## src/rtl/vpm_pkg.sv

```systemverilog
// Shared types and helpers for the valve position monitor.
package vpm_pkg;

    typedef enum logic [1:0] {
        CLS_OPEN  = 2'd0,
        CLS_BAND  = 2'd1,
        CLS_CLOSE = 2'd2
    } cls_t;

    typedef enum logic [1:0] {
        ST_UNKNOWN = 2'd0,
        ST_OPEN    = 2'd1,
        ST_CLOSED  = 2'd2
    } ch_st_t;

    localparam int unsigned DEB_W   = 4;
    localparam int unsigned STALE_W = 8;

    // a - b clamped at zero, result masked to the given width
    function automatic logic [31:0] sat_sub(input logic [31:0] a, input logic [31:0] b,
                                            input int unsigned width);
        logic [31:0] d;
        d = (a > b) ? (a - b) : 32'd0;
        for (int i = 0; i < 32; i++) begin
            if (32'(i) >= width) d[i] = 1'b0;
        end
        return d;
    endfunction

endpackage

```

## src/rtl/vpm_channel.sv

```systemverilog
// One valve channel: thresholds, debounce state machine, stale timer, sense register.
module vpm_channel
    import vpm_pkg::*;
#(
    parameter int unsigned ADC_W        = 10,
    parameter int unsigned MARGIN       = 32,
    parameter int unsigned HYST         = 8,
    parameter int unsigned DEB_N        = 4,
    parameter int unsigned STALE_FRAMES = 8
) (
    input  logic             clk,
    input  logic             reset,
    input  logic             enable,
    input  logic             smp,
    input  logic [ADC_W-1:0] data,
    input  logic             strb_frame,
    input  logic             strb_load,
    input  logic [ADC_W-1:0] close_val,
    output logic [ADC_W-1:0] sense,
    output logic             closed,
    output logic             st_valid,
    output logic             stale,
    output logic             flip_c
);

    logic [ADC_W-1:0]   close_thr, open_thr, close_thr_new_c, open_thr_new_c;
    ch_st_t             state, state_nxt_c;
    cls_t               cand, cand_nxt_c, cls_c;
    logic [DEB_W-1:0]   deb, deb_nxt_c;
    logic [STALE_W-1:0] stale_cnt, stale_cnt_nxt_c;
    logic               stale_nxt_c;

    // Classification, debounce decision and stale counter next values
    always_comb begin
        close_thr_new_c = ADC_W'(sat_sub(32'(close_val), 32'(MARGIN), ADC_W));
        open_thr_new_c  = ADC_W'(sat_sub(32'(close_thr_new_c), 32'(HYST), ADC_W));

        if (data >= close_thr)    cls_c = CLS_CLOSE;
        else if (data < open_thr) cls_c = CLS_OPEN;
        else                      cls_c = CLS_BAND;

        state_nxt_c = state;
        cand_nxt_c  = cand;
        deb_nxt_c   = deb;
        if (smp) begin
            unique case (state)
                ST_UNKNOWN: begin
                    if (cls_c == CLS_BAND) begin
                        deb_nxt_c = '0;
                    end else if (cls_c == cand) begin
                        deb_nxt_c = DEB_W'(deb + DEB_W'(1));
                    end else begin
                        cand_nxt_c = cls_c;
                        deb_nxt_c  = DEB_W'(1);
                    end
                end
                ST_OPEN:   deb_nxt_c = (cls_c == CLS_CLOSE) ? DEB_W'(deb + DEB_W'(1)) : '0;
                ST_CLOSED: deb_nxt_c = (cls_c == CLS_OPEN)  ? DEB_W'(deb + DEB_W'(1)) : '0;
                default:   deb_nxt_c = '0;
            endcase
            if (deb_nxt_c == DEB_W'(DEB_N)) begin
                deb_nxt_c = '0;
                if (state == ST_UNKNOWN)
                    state_nxt_c = (cand_nxt_c == CLS_CLOSE) ? ST_CLOSED : ST_OPEN;
                else
                    state_nxt_c = (state == ST_OPEN) ? ST_CLOSED : ST_OPEN;
            end
        end

        // an accepted sample clears the timer even if a frame strobe coincides
        stale_cnt_nxt_c = stale_cnt;
        if (smp)
            stale_cnt_nxt_c = '0;
        else if (enable && strb_frame && (stale_cnt != {STALE_W{1'b1}}))
            stale_cnt_nxt_c = STALE_W'(stale_cnt + STALE_W'(1));
        stale_nxt_c = (stale_cnt_nxt_c >= STALE_W'(STALE_FRAMES));

        flip_c = (state_nxt_c == ST_CLOSED) != (state == ST_CLOSED);
    end

    // Channel state and registered outputs
    always_ff @(posedge clk) begin
        if (reset) begin
            close_thr <= '0;
            open_thr  <= '0;
            state     <= ST_UNKNOWN;
            cand      <= CLS_OPEN;
            deb       <= '0;
            stale_cnt <= '0;
            sense     <= '0;
            closed    <= 1'b0;
            st_valid  <= 1'b0;
            stale     <= 1'b0;
        end else begin
            if (strb_load) begin
                close_thr <= close_thr_new_c;
                open_thr  <= open_thr_new_c;
            end
            if (smp) sense <= data;
            state     <= state_nxt_c;
            cand      <= cand_nxt_c;
            deb       <= deb_nxt_c;
            stale_cnt <= stale_cnt_nxt_c;
            stale     <= stale_nxt_c;
            closed    <= (state_nxt_c == ST_CLOSED);
            st_valid  <= (state_nxt_c != ST_UNKNOWN) && !stale_nxt_c;
        end
    end

endmodule

```

## src/rtl/valve_position_monitor.sv

```systemverilog
// Multi-channel valve position monitor: sample routing, change/error strobes, pattern match.
module valve_position_monitor
    import vpm_pkg::*;
#(
    parameter int unsigned     NCH          = 6,
    parameter int unsigned     ADC_W        = 10,
    parameter int unsigned     MARGIN       = 32,
    parameter int unsigned     HYST         = 8,
    parameter int unsigned     DEB_N        = 4,
    parameter int unsigned     STALE_FRAMES = 8,
    parameter logic [NCH-1:0]  MATCH_DEF    = 6'b101010,
    localparam int unsigned    CH_W         = (NCH > 1) ? $clog2(NCH) : 1
) (
    input  logic                 clk,
    input  logic                 reset,
    input  logic                 enable,
    input  logic                 strb_frame,
    input  logic                 strb_load,
    input  logic [NCH*ADC_W-1:0] close_val,
    input  logic                 s_valid,
    output logic                 s_ready,
    input  logic [CH_W-1:0]      s_ch,
    input  logic [ADC_W-1:0]     s_data,
    output logic [NCH*ADC_W-1:0] sense_out,
    output logic [NCH-1:0]       valve_states,
    output logic [NCH-1:0]       state_valid,
    output logic [NCH-1:0]       stale_fault,
    output logic                 chg_strb,
    output logic                 ch_err_strb,
    output logic                 match_state
);

    logic           acc_c;
    logic           ch_ok_c;
    logic [NCH-1:0] flip_c;

    assign s_ready = enable;
    assign acc_c   = s_valid && enable;
    assign ch_ok_c = (32'(s_ch) < NCH);

    for (genvar i = 0; i < NCH; i++) begin : g_ch
        vpm_channel #(
            .ADC_W       (ADC_W),
            .MARGIN      (MARGIN),
            .HYST        (HYST),
            .DEB_N       (DEB_N),
            .STALE_FRAMES(STALE_FRAMES)
        ) u_ch (
            .clk       (clk),
            .reset     (reset),
            .enable    (enable),
            .smp       (acc_c && (32'(s_ch) == 32'(i))),
            .data      (s_data),
            .strb_frame(strb_frame),
            .strb_load (strb_load),
            .close_val (close_val[i*ADC_W +: ADC_W]),
            .sense     (sense_out[i*ADC_W +: ADC_W]),
            .closed    (valve_states[i]),
            .st_valid  (state_valid[i]),
            .stale     (stale_fault[i]),
            .flip_c    (flip_c[i])
        );
    end

    // Change/error strobes and pattern match, one cycle behind their sources
    always_ff @(posedge clk) begin
        if (reset) begin
            chg_strb    <= 1'b0;
            ch_err_strb <= 1'b0;
            match_state <= 1'b0;
        end else begin
            chg_strb    <= |flip_c;
            ch_err_strb <= acc_c && !ch_ok_c;
            match_state <= (valve_states == MATCH_DEF) && (&state_valid) && !(|stale_fault);
        end
    end

endmodule

```

## config.mk

```make
export PLATFORM = asap7
export DESIGN_NAME = valve_position_monitor
export DESIGN_NICKNAME = d
export VERILOG_FILES = /design/src/rtl/vpm_pkg.sv /design/src/rtl/vpm_channel.sv /design/src/rtl/valve_position_monitor.sv
export SDC_FILE = /design/constraint.sdc
export NUM_CORES = 1
export LEC_CHECK = 0
export ABC_AREA = 0
export BUFFER_PORTS_ARGS = -buffer_cell BUFx4_ASAP7_75t_R
export CAP_MARGIN = 20
export CORE_UTILIZATION = 61
export CORNER = WC
export CTS_CLUSTER_SIZE = 12
export DETAILED_ROUTE_END_ITERATION = 7
export PLACE_DENSITY_LB_ADDON = 0.15
export SLEW_MARGIN = 20
export SYNTH_ARGS = -nofsm -noshare
export SYNTH_HDL_FRONTEND = slang
export SYNTH_SLANG_ARGS = --single-unit
```

## constraint.sdc

```tcl
# times in ps, capacitances in fF
create_clock -name clk -period 860 [get_ports clk]
set_input_delay 86 -clock clk [delete_from_list [all_inputs] [get_ports clk]]
set_output_delay 86 -clock clk [all_outputs]
set_load 3 [all_outputs]
```

## asap7_excerpts/config.mk

```make
# From asap7/config.mk (excerpt)
# The design's config.mk overrides what is set with ?=.
export DONT_USE_CELLS          = *x1p*_ASAP7* *xp*_ASAP7*
export DONT_USE_CELLS          += SDF* ICG*
export IO_PLACER_H             ?= M4
export IO_PLACER_V             ?= M5
export PLACE_DENSITY ?= 0.60
export MIN_ROUTING_LAYER       ?= M2
export MIN_CLK_ROUTING_LAYER   ?= M4
export MAX_ROUTING_LAYER       ?= M7
```

## asap7_excerpts/tech.lef

```lef
# From asap7/lef/asap7_tech_1x_201209.lef (excerpt)
LAYER M1
  TYPE ROUTING ;
  DIRECTION VERTICAL ;
  PITCH 0.036 ;
  WIDTH 0.018 ;
END M1
LAYER M2
  TYPE ROUTING ;
  DIRECTION HORIZONTAL ;
  WIDTH 0.018 ;
  PITCH 0.045 0.036 ;
END M2
LAYER M3
  TYPE ROUTING ;
  DIRECTION VERTICAL ;
  PITCH 0.036 ;
  WIDTH 0.018 ;
END M3
LAYER M4
  TYPE ROUTING ;
  DIRECTION HORIZONTAL ;
  PITCH 0.048 ;
  WIDTH 0.024 ;
END M4
LAYER M5
  TYPE ROUTING ;
  DIRECTION VERTICAL ;
  PITCH 0.048 ;
  WIDTH 0.024 ;
END M5
LAYER M6
  TYPE ROUTING ;
  DIRECTION HORIZONTAL ;
  PITCH 0.064 ;
  WIDTH 0.032 ;
END M6
LAYER M7
  TYPE ROUTING ;
  DIRECTION VERTICAL ;
  PITCH 0.064 ;
  WIDTH 0.032 ;
  TYPE ROUTING ;
  DIRECTION VERTICAL ;
END M7
# From asap7/lef/asap7sc7p5t_28_R_1x_220121a.lef (excerpt)
SITE asap7sc7p5t
  CLASS CORE ;
  SIZE 0.054 BY 0.270 ;
END asap7sc7p5t
```

## asap7_excerpts/setRC.tcl

```tcl
# From asap7/setRC.tcl (excerpt)
# Resistance in kohm and capacitance in fF, per um of wire. Final timing uses extracted values instead.
set_layer_rc -layer M2 -resistance 4.62311E-02 -capacitance 1.84542E-01
set_layer_rc -layer M3 -resistance 3.63251E-02 -capacitance 1.53955E-01
set_layer_rc -layer M4 -resistance 2.03083E-02 -capacitance 1.89434E-01
set_layer_rc -layer M5 -resistance 1.93005E-02 -capacitance 1.71593E-01
set_layer_rc -layer M6 -resistance 1.18619E-02 -capacitance 1.76146E-01
set_layer_rc -layer M7 -resistance 1.25311E-02 -capacitance 1.47030E-01
set_wire_rc -signal -resistance 3.23151E-02 -capacitance 1.73323E-01
set_wire_rc -clock -resistance 5.13971E-02 -capacitance 1.44549E-01
```

## asap7_excerpts/cells.lib

```liberty
/* Excerpt of the cell library that the flow read, with its values unchanged. It holds, for a
   selection of cell families, the type with the most total area after synthesis. It also covers
   part of the worst setup path after synthesis. Some of that path's arcs have their delay table, in
   full. The other tables are samples, cut to their first index points. All files have the units and
   conditions of the first. Other cells, attributes and tables are omitted. */
/* asap7/lib/NLDM/asap7sc7p5t_AO_RVT_SS_nldm_211120.lib.gz */
library (asap7sc7p5t_AO_RVT_SS_nldm_211120) {
  delay_model : table_lookup;
  capacitive_load_unit (1,ff);
  leakage_power_unit : "1pW";
  time_unit : "1ps";
  voltage_unit : "1V";
  nom_temperature : 100;
  nom_voltage : 0.63;
  operating_conditions (PVT_0P63V_100C) {
    process : 1;
    temperature : 100;
    voltage : 0.63;
  }
  cell (AO21x1_ASAP7_75t_R) {
    area : 0.08748;
    leakage_power () {
      value : 1595.57;
    }
    pin (Y) {
      direction : output;
      function : "(A1 * A2) + (B)";
      max_capacitance : 46.08;
    }
    pin (A1) {
      direction : input;
      capacitance : 0.514506;
    }
    pin (A2) {
      direction : input;
      capacitance : 0.528252;
    }
    pin (B) {
      direction : input;
      capacitance : 0.529141;
    }
  }
}
/* asap7/lib/NLDM/asap7sc7p5t_INVBUF_RVT_SS_nldm_220122.lib.gz */
library (asap7sc7p5t_INVBUF_RVT_SS_nldm_211120) {
  cell (BUFx2_ASAP7_75t_R) {
    area : 0.0729;
    leakage_power () {
      value : 1885.9;
    }
    pin (Y) {
      direction : output;
      function : "A";
      max_capacitance : 92.16;
    }
    pin (A) {
      direction : input;
      capacitance : 0.5065;
    }
  }
}
/* asap7/lib/NLDM/asap7sc7p5t_OA_RVT_SS_nldm_211120.lib.gz */
library (asap7sc7p5t_OA_RVT_SS_nldm_211120) {
  lu_table_template (delay_template_7x7_x1) {
    variable_1 : input_net_transition;
    variable_2 : total_output_net_capacitance;
  }
  power_lut_template (power_template_7x7_x1) {
    variable_1 : input_transition_time;
    variable_2 : total_output_net_capacitance;
  }
  cell (OA211x2_ASAP7_75t_R) {
    area : 0.11664;
    leakage_power () {
      value : 2244.72;
    }
    pin (Y) {
      direction : output;
      function : "(A1 * B * C) + (A2 * B * C)";
      max_capacitance : 92.16;
      internal_power () {
        related_pin : "C";
        when : "(!A1 * A2 * B)";
        rise_power (power_template_7x7_x1) {
          index_1 ("5, 10");
          index_2 ("1.44, 2.88, 5.76");
          values ( \
            "0.144204, 0.147983, 0.153356", \
            "0.143526, 0.147316, 0.152739" \
          );
        }
      }
    }
    pin (A1) {
      direction : input;
      capacitance : 0.452518;
    }
    pin (A2) {
      direction : input;
      capacitance : 0.481403;
    }
    pin (B) {
      direction : input;
      capacitance : 0.364942;
    }
    pin (C) {
      direction : input;
      capacitance : 0.375156;
    }
  }
  cell (OAI21x1_ASAP7_75t_R) {
    area : 0.11664;
    pin (Y) {
      direction : output;
      function : "(!A1 * !A2) + (!B)";
      max_capacitance : 46.08;
      timing () {
        related_pin : "A2";
        timing_sense : negative_unate;
        timing_type : combinational;
        cell_rise (delay_template_7x7_x1) {
          index_1 ("5, 10, 20, 40, 80, 160, 320");
          index_2 ("0.72, 1.44, 2.88, 5.76, 11.52, 23.04, 46.08");
          values ( \
            "15.0176, 19.6374, 28.8024, 47.0691, 83.5024, 156.346, 302.021", \
            "16.3733, 20.9956, 30.1969, 48.4706, 84.9119, 157.78, 303.42", \
            "18.913, 23.5581, 32.7193, 51.0865, 87.5827, 160.341, 305.983", \
            "23.016, 28.2691, 37.8724, 56.1437, 92.663, 165.4, 311.097", \
            "28.5238, 35.1494, 46.5346, 66.335, 102.907, 175.657, 321.127", \
            "35.9965, 44.2445, 58.6975, 82.664, 122.738, 195.824, 341.827", \
            "45.8572, 56.72, 75.1071, 105.351, 154.094, 237.068, 381.341" \
          );
        }
      }
    }
    pin (A1) {
      direction : input;
      capacitance : 1.02824;
    }
    pin (A2) {
      direction : input;
      capacitance : 0.874367;
    }
    pin (B) {
      direction : input;
      capacitance : 1.16756;
    }
  }
}
/* asap7/lib/NLDM/asap7sc7p5t_SEQ_RVT_SS_nldm_220123.lib */
library (asap7sc7p5t_SEQ_RVT_SS_nldm_220123) {
  power_lut_template (passive_power_template_7x1) {
    variable_1 : input_transition_time;
  }
  cell (DFFHQNx1_ASAP7_75t_R) {
    area : 0.2916;
    leakage_power () {
      value : 3148.24;
    }
    pin (QN) {
      direction : output;
      function : "IQN";
      max_capacitance : 46.08;
    }
    pin (CLK) {
      direction : input;
      capacitance : 0.446638;
      internal_power () {
        when : "(!D * !QN)";
        fall_power (passive_power_template_7x1) {
          index_1 ("5, 10, 20");
          values ( \
            "0.451302, 0.449199, 0.445102" \
          );
        }
      }
    }
    pin (D) {
      direction : input;
      capacitance : 0.524726;
    }
    ff (IQN,IQNN) {
      clocked_on : "CLK";
      next_state : "!D";
    }
  }
}
/* asap7/lib/NLDM/asap7sc7p5t_SIMPLE_RVT_SS_nldm_211120.lib.gz */
library (asap7sc7p5t_SIMPLE_RVT_SS_nldm_211120) {
  lu_table_template (delay_template_7x7_x1) {
    variable_1 : input_net_transition;
    variable_2 : total_output_net_capacitance;
  }
  cell (NAND2x1_ASAP7_75t_R) {
    area : 0.08748;
    leakage_power () {
      value : 1019.9;
    }
    pin (Y) {
      direction : output;
      function : "(!A) + (!B)";
      max_capacitance : 46.08;
    }
    pin (A) {
      direction : input;
      capacitance : 0.924899;
    }
    pin (B) {
      direction : input;
      capacitance : 0.924444;
    }
  }
  cell (OR4x1_ASAP7_75t_R) {
    area : 0.10206;
    pin (Y) {
      direction : output;
      function : "(A) + (B) + (C) + (D)";
      max_capacitance : 46.08;
      timing () {
        related_pin : "D";
        timing_sense : positive_unate;
        timing_type : combinational;
        cell_fall (delay_template_7x7_x1) {
          index_1 ("5, 10, 20, 40, 80, 160, 320");
          index_2 ("0.72, 1.44, 2.88, 5.76, 11.52, 23.04, 46.08");
          values ( \
            "56.8821, 63.1783, 73.3117, 90.016, 119.582, 175.923, 287.422", \
            "57.9101, 64.2198, 74.318, 91.0416, 120.609, 176.954, 288.462", \
            "59.705, 66.0229, 76.118, 92.8381, 122.403, 178.752, 290.258", \
            "62.8918, 69.2171, 79.3043, 96.0238, 125.631, 181.93, 293.455", \
            "68.3739, 74.7798, 84.9038, 101.72, 131.353, 187.615, 299.114", \
            "75.2236, 81.9544, 92.5313, 109.861, 140.027, 196.596, 308.073", \
            "85.4376, 92.6479, 103.887, 121.816, 152.666, 209.758, 321.758" \
          );
        }
      }
    }
    pin (A) {
      direction : input;
      capacitance : 0.553988;
    }
    pin (B) {
      direction : input;
      capacitance : 0.50988;
    }
    pin (C) {
      direction : input;
      capacitance : 0.505853;
    }
    pin (D) {
      direction : input;
      capacitance : 0.524946;
    }
  }
}
```

## The excerpt's cells in the synthesized netlist

Instances and area:

| library cell | number | total area (um^2) |
|---|---|---|
| DFFHQNx1 | 297 | 86.605 |
| OA211x2 | 159 | 18.546 |
| BUFx2 | 254 | 18.517 |
| AO21x1 | 123 | 10.760 |
| NAND2x1 | 107 | 9.360 |
| OAI21x1 | 32 | 3.732 |
| OR4x1 | 25 | 2.552 |
| types not in the excerpt (37) | 1,110 | 107.134 |
| all cells | 2,107 | 257.206 |

## Cell delays on the worst setup path before layout

OpenSTA, ideal clock, no wires.

| launch | value |
|---|---|
| path kind | input port to flip-flop |
| arrival at the input port | 86.0 ps |

Arc by arc:

| library cell | timing arc | edges | slew at the input (ps) | fanout | load (fF) | arc delay (ps) |
|---|---|---|---|---|---|---|
| BUFx3 | A->Y | fall->fall | 0.0 | 9 | 4.78 | 30.3 |
| OA22x2 | A1->Y | fall->fall | 23.3 | 2 | 0.91 | 40.2 |
| OA211x2 | A1->Y | fall->fall | 16.4 | 1 | 0.52 | 47.5 |
| OR4x1 | D->Y | fall->fall | 19.8 | 1 | 0.48 | 57.6 |
| AO221x1 | B1->Y | fall->fall | 19.9 | 1 | 1.12 | 47.8 |
| BUFx6f | A->Y | fall->fall | 23.2 | 9 | 7.15 | 34.7 |
| XNOR2x1 | B->Y | fall->fall | 19.4 | 1 | 0.85 | 31.5 |
| OA221x2 | A2->Y | fall->fall | 21.7 | 1 | 0.87 | 56.4 |
| OAI21x1 | A2->Y | fall->rise | 18.6 | 4 | 2.79 | 31.8 |
| AND4x2 | B->Y | rise->rise | 60.3 | 5 | 4.34 | 76.6 |
| AND3x4 | C->Y | rise->rise | 47.3 | 3 | 1.96 | 47.6 |
| OA21x2 | A1->Y | rise->rise | 20.4 | 1 | 0.52 | 31.6 |

| at the end point | value |
|---|---|
| arrival time | 619.5 ps |
| data required time | 831.7 ps |
| slack | 212.2 ps |

==> qor.txt <==
Status -> complete, no violations
Max_cap viols -> 0
Height of the die -> 22.53 microns
Worst Path Max Fanout -> 9
Hold_ws -> 12.02 ps
Nets -> 2,146
Clock Sinks -> 297
Clk Tree Root Cell -> BUFx4
Syn Area/Cell -> 0.1221 sq um
# resized after CTS -> 0
Worst Path Required -> 979 ps
Yosys reg bits -> 297
RSZ-0062 raised after global routing -> false
Crit Path Class -> flop to flop
Worst-margin pin slew -> 228.5 ps
Placed cell area -> 259.7 sq um
Core area -> 414.4 sq um
Vias in the first global route -> 16,300
Fin area -> 271.3 sq um
Compound-gate portion of the synthesized area -> 0.2562
Drt total wl -> 5197 microns
Post-synthesis simple-gate area fraction -> 0.2338
DIE WIDTH -> 22.53 microns
CP arrival -> 817 ps
Clk_skew -> 11.46 ps
Post-synth net total -> 2,186
Finish-stage setup viols -> 0
Combinational family with the most area after synthesis -> compound AO/OA/AOI/OAI gates
Setup_tns -> 0 ps
Clk Latency, worst-skew pair -> 146 ps
Pre-CTS WS -> 97.16 ps
Routability cong. -> 0.5789
Main synth FF type -> DFFHQNx1
Synth top area share -> 0.3367
Post-synthesis sequential area ratio -> 0.3367
Total CTS buffers -> 39
Site row count -> 75
Crit path time final -> 697.8 ps
Yosys cell types -> 44
Register area -> 86.61 sq um
Final hold violation count -> 0
Startpoint Class -> flop
Inserted Diodes -> 0
Die footprint -> 507.8 sq um
First-pass detailed-route iteration total -> 5
Reg-to-Reg Start -> g_ch[0].u_ch.close_thr[2]
Initial Utilization -> 0.6206
DRC -> 0
Post-DP HPWL -> 3717 microns
Relative slew slack -> 0.2858
Area delta synth->final -> 5.487%
Final design utilization -> 0.6547
Cells after synthesis -> 2,107
Leak pwr -> 3581 nW
Clock Pin Slew Worst Setup and Hold Paths -> 22 ps
Slowest stage delay, CP -> 93 ps
Vias per cell -> 8.020
Hold Path Class -> input pin to flop
Crit-path slowest cell -> AO221x1
Via count -> 18,010
Cell accounting for the most synthesized area -> DFFHQNx1
Xor and xnor fraction of the mapped netlist area -> 0.04994
Max Root-Sink Buffers -> 3
WL/cell -> 2.314 microns
Share of layout cells above drive strength 1 -> 0.4046
Fill cells -> 2,210
Post-synthesis async set-or-reset flop share -> 0
Adder-cell share of the synthesized area -> 0.01173
Fmax -> 1.433 GHz
Post-Syn Area -> 257.2 sq um
IO Count -> 161
Setup crit start -> g_ch[0].u_ch.close_thr[2]
First-pass GRT wire length -> 8124 microns
Crit share post-route -> 0.8113
VDD IR-drop max -> 0.001614 V
PortBufs -> 160
Iter 0 DRT Violations -> 480
Detail Route Antenna Nets -> 0
Worst setup margin -> 162.2 ps
H-tree Lvls -> 2
Total Routing Usage GR -> 0.1210
Multi-input logic area -> 141.9 sq um
CP cell instances -> OA22x2 > OA211x2 > OR4x1 > AO221x1 > XNOR2x1 > OA221x2 > OAI21x1 > AND4x2 > AND3x4 > OA21x2
Total gr overflow -> 0
Post-CTS setup buffers -> 0
CP endpoint kind -> flop
Max-slew violations -> 0
P per Cell Area -> 2798 nW/um^2
Largest cells by area after synthesis -> DFFHQNx1, OA211x2, BUFx2
HP Start -> close_val[32]
Syn. warnings -> 1
CTS tree -> built
Largest net degree at the start of global routing -> 97
path summary, 6_finish.rpt:
check | endpoint | slack (ps) | cells after the start
max | g_ch[0].u_ch.closed | 162 | 10
min | g_ch[3].u_ch.close_thr[2] | 12 | 3
max reg2reg | g_ch[0].u_ch.closed | 162 | 10
min reg2reg | g_ch[0].u_ch.stale_cnt[7] | 84 | 1
registers in the layout, summed over array words and instances (netlist names), 12 cells and up:
register,flops
g_ch.u_ch.sense,60
g_ch.u_ch.stale_cnt,48
g_ch.u_ch.state,12
g_ch.u_ch.deb,24
g_ch.u_ch.open_thr,60
g_ch.u_ch.cand,12
g_ch.u_ch.close_thr,60
synthesized netlist by cell type, drive strengths merged (5+ instances only):
| cell type | n |
|---|---|
| DFFHQN | 297 |
| BUF | 265 |
| INV | 207 |
| OA211 | 159 |
| AO21 | 123 |
| NAND2 | 107 |
| AND3 | 103 |
| NOR2 | 102 |
| OA21 | 101 |
| OR2 | 100 |
| OR3 | 93 |
| AND2 | 89 |
| XOR2 | 52 |
| AO22 | 36 |
| OAI21 | 32 |
| AOI21 | 28 |
| XNOR2 | 28 |
| OR4 | 25 |
| MAJ | 23 |
| OA22 | 20 |
| AND4 | 19 |
| AO221 | 16 |
| OAI22 | 12 |
| AOI211 | 11 |
| AO32 | 10 |
| AND5 | 9 |
| NAND3 | 9 |
| AO222 | 6 |
| AOI22 | 6 |
| OA222 | 5 |
power by group:
| group | internal [mW] | switching [mW] |
|---|---|---|
| Clock | 0.167 | 0.116 |
| Combinational | 0.0667 | 0.0597 |
| Sequential | 0.336 | 0.0102 |
worst max-delay path: cells and delay by family (launching register included):
family,cells,cell delay [ps]
compound gates,6,327
xor+xnor,1,55
flops,1,91
simple gates,3,191
per-layer routing:
layer,vias to the layer above,wire (microns),track usage
M2,9818,2073,0.2986
M5,0,105,0.02226
M3,1002,2444,0.2368
M4,126,574,0.03178
M6,0,0,0
M7,-,0,0
M1,7066,-,-
layout by cell type, fill, tap and decap left out, types with 9 or more instances in the layout:
master,n
DFFHQNx1,297
AO221x1,16
OA21x2,101
OA211x2,159
AO22x1,36
NAND3x1,9
OAI21x1,32
AND2x2,88
NAND2x1,107
BUFx4,164
OA22x2,20
AO32x1,10
OR4x1,25
INVx1,205
BUFx4f,15
NOR2x1,102
AOI211x1,11
XOR2x2,52
BUFx8,36
OR2x2,100
AOI21x1,28
OR3x1,93
OAI22x1,12
XNOR2x2,27
AND4x1,18
BUFx2,26
AND3x1,102
AO21x1,123
MAJx2,23
final cells by class:
cell class	count	share of cell area
inverters	207	0.03359
multi-input cells	1338	0.5230
flip-flops and latches	297	0.3192
clock buffers	70	0.03724
well taps	150	0.01612
repair buffers	184	0.07088
cells by family (layout without fill, tap and decap cells):
| logic type | after synthesis | count (layout) |
|---|---|---|
| flip-flops | 297 | 297 |
| buffers and inverters | 472 | 461 |
| AND/OR/NAND/NOR | 662 | 662 |
| adder cells (fa/ha/maj) | 23 | 23 |
| XOR/XNOR | 80 | 80 |
| AO/OA/AOI/OAI | 573 | 573 |
what timing repair did:
action	CTS	global route
hold buffers	2	2
hold endpoints to repair	2	3
setup endpoints to repair	0	0
per-stage QoR:
stage               instances  total power [mW]
CTS                      2240            0.7593
global route             2246            0.7788
global placement         2168            0.4824
detailed placement       2168            0.4842
finish                   2246            0.7592
floorplan                2107            0.4664
No activity file was read; power rests on OpenSTA's default activity.
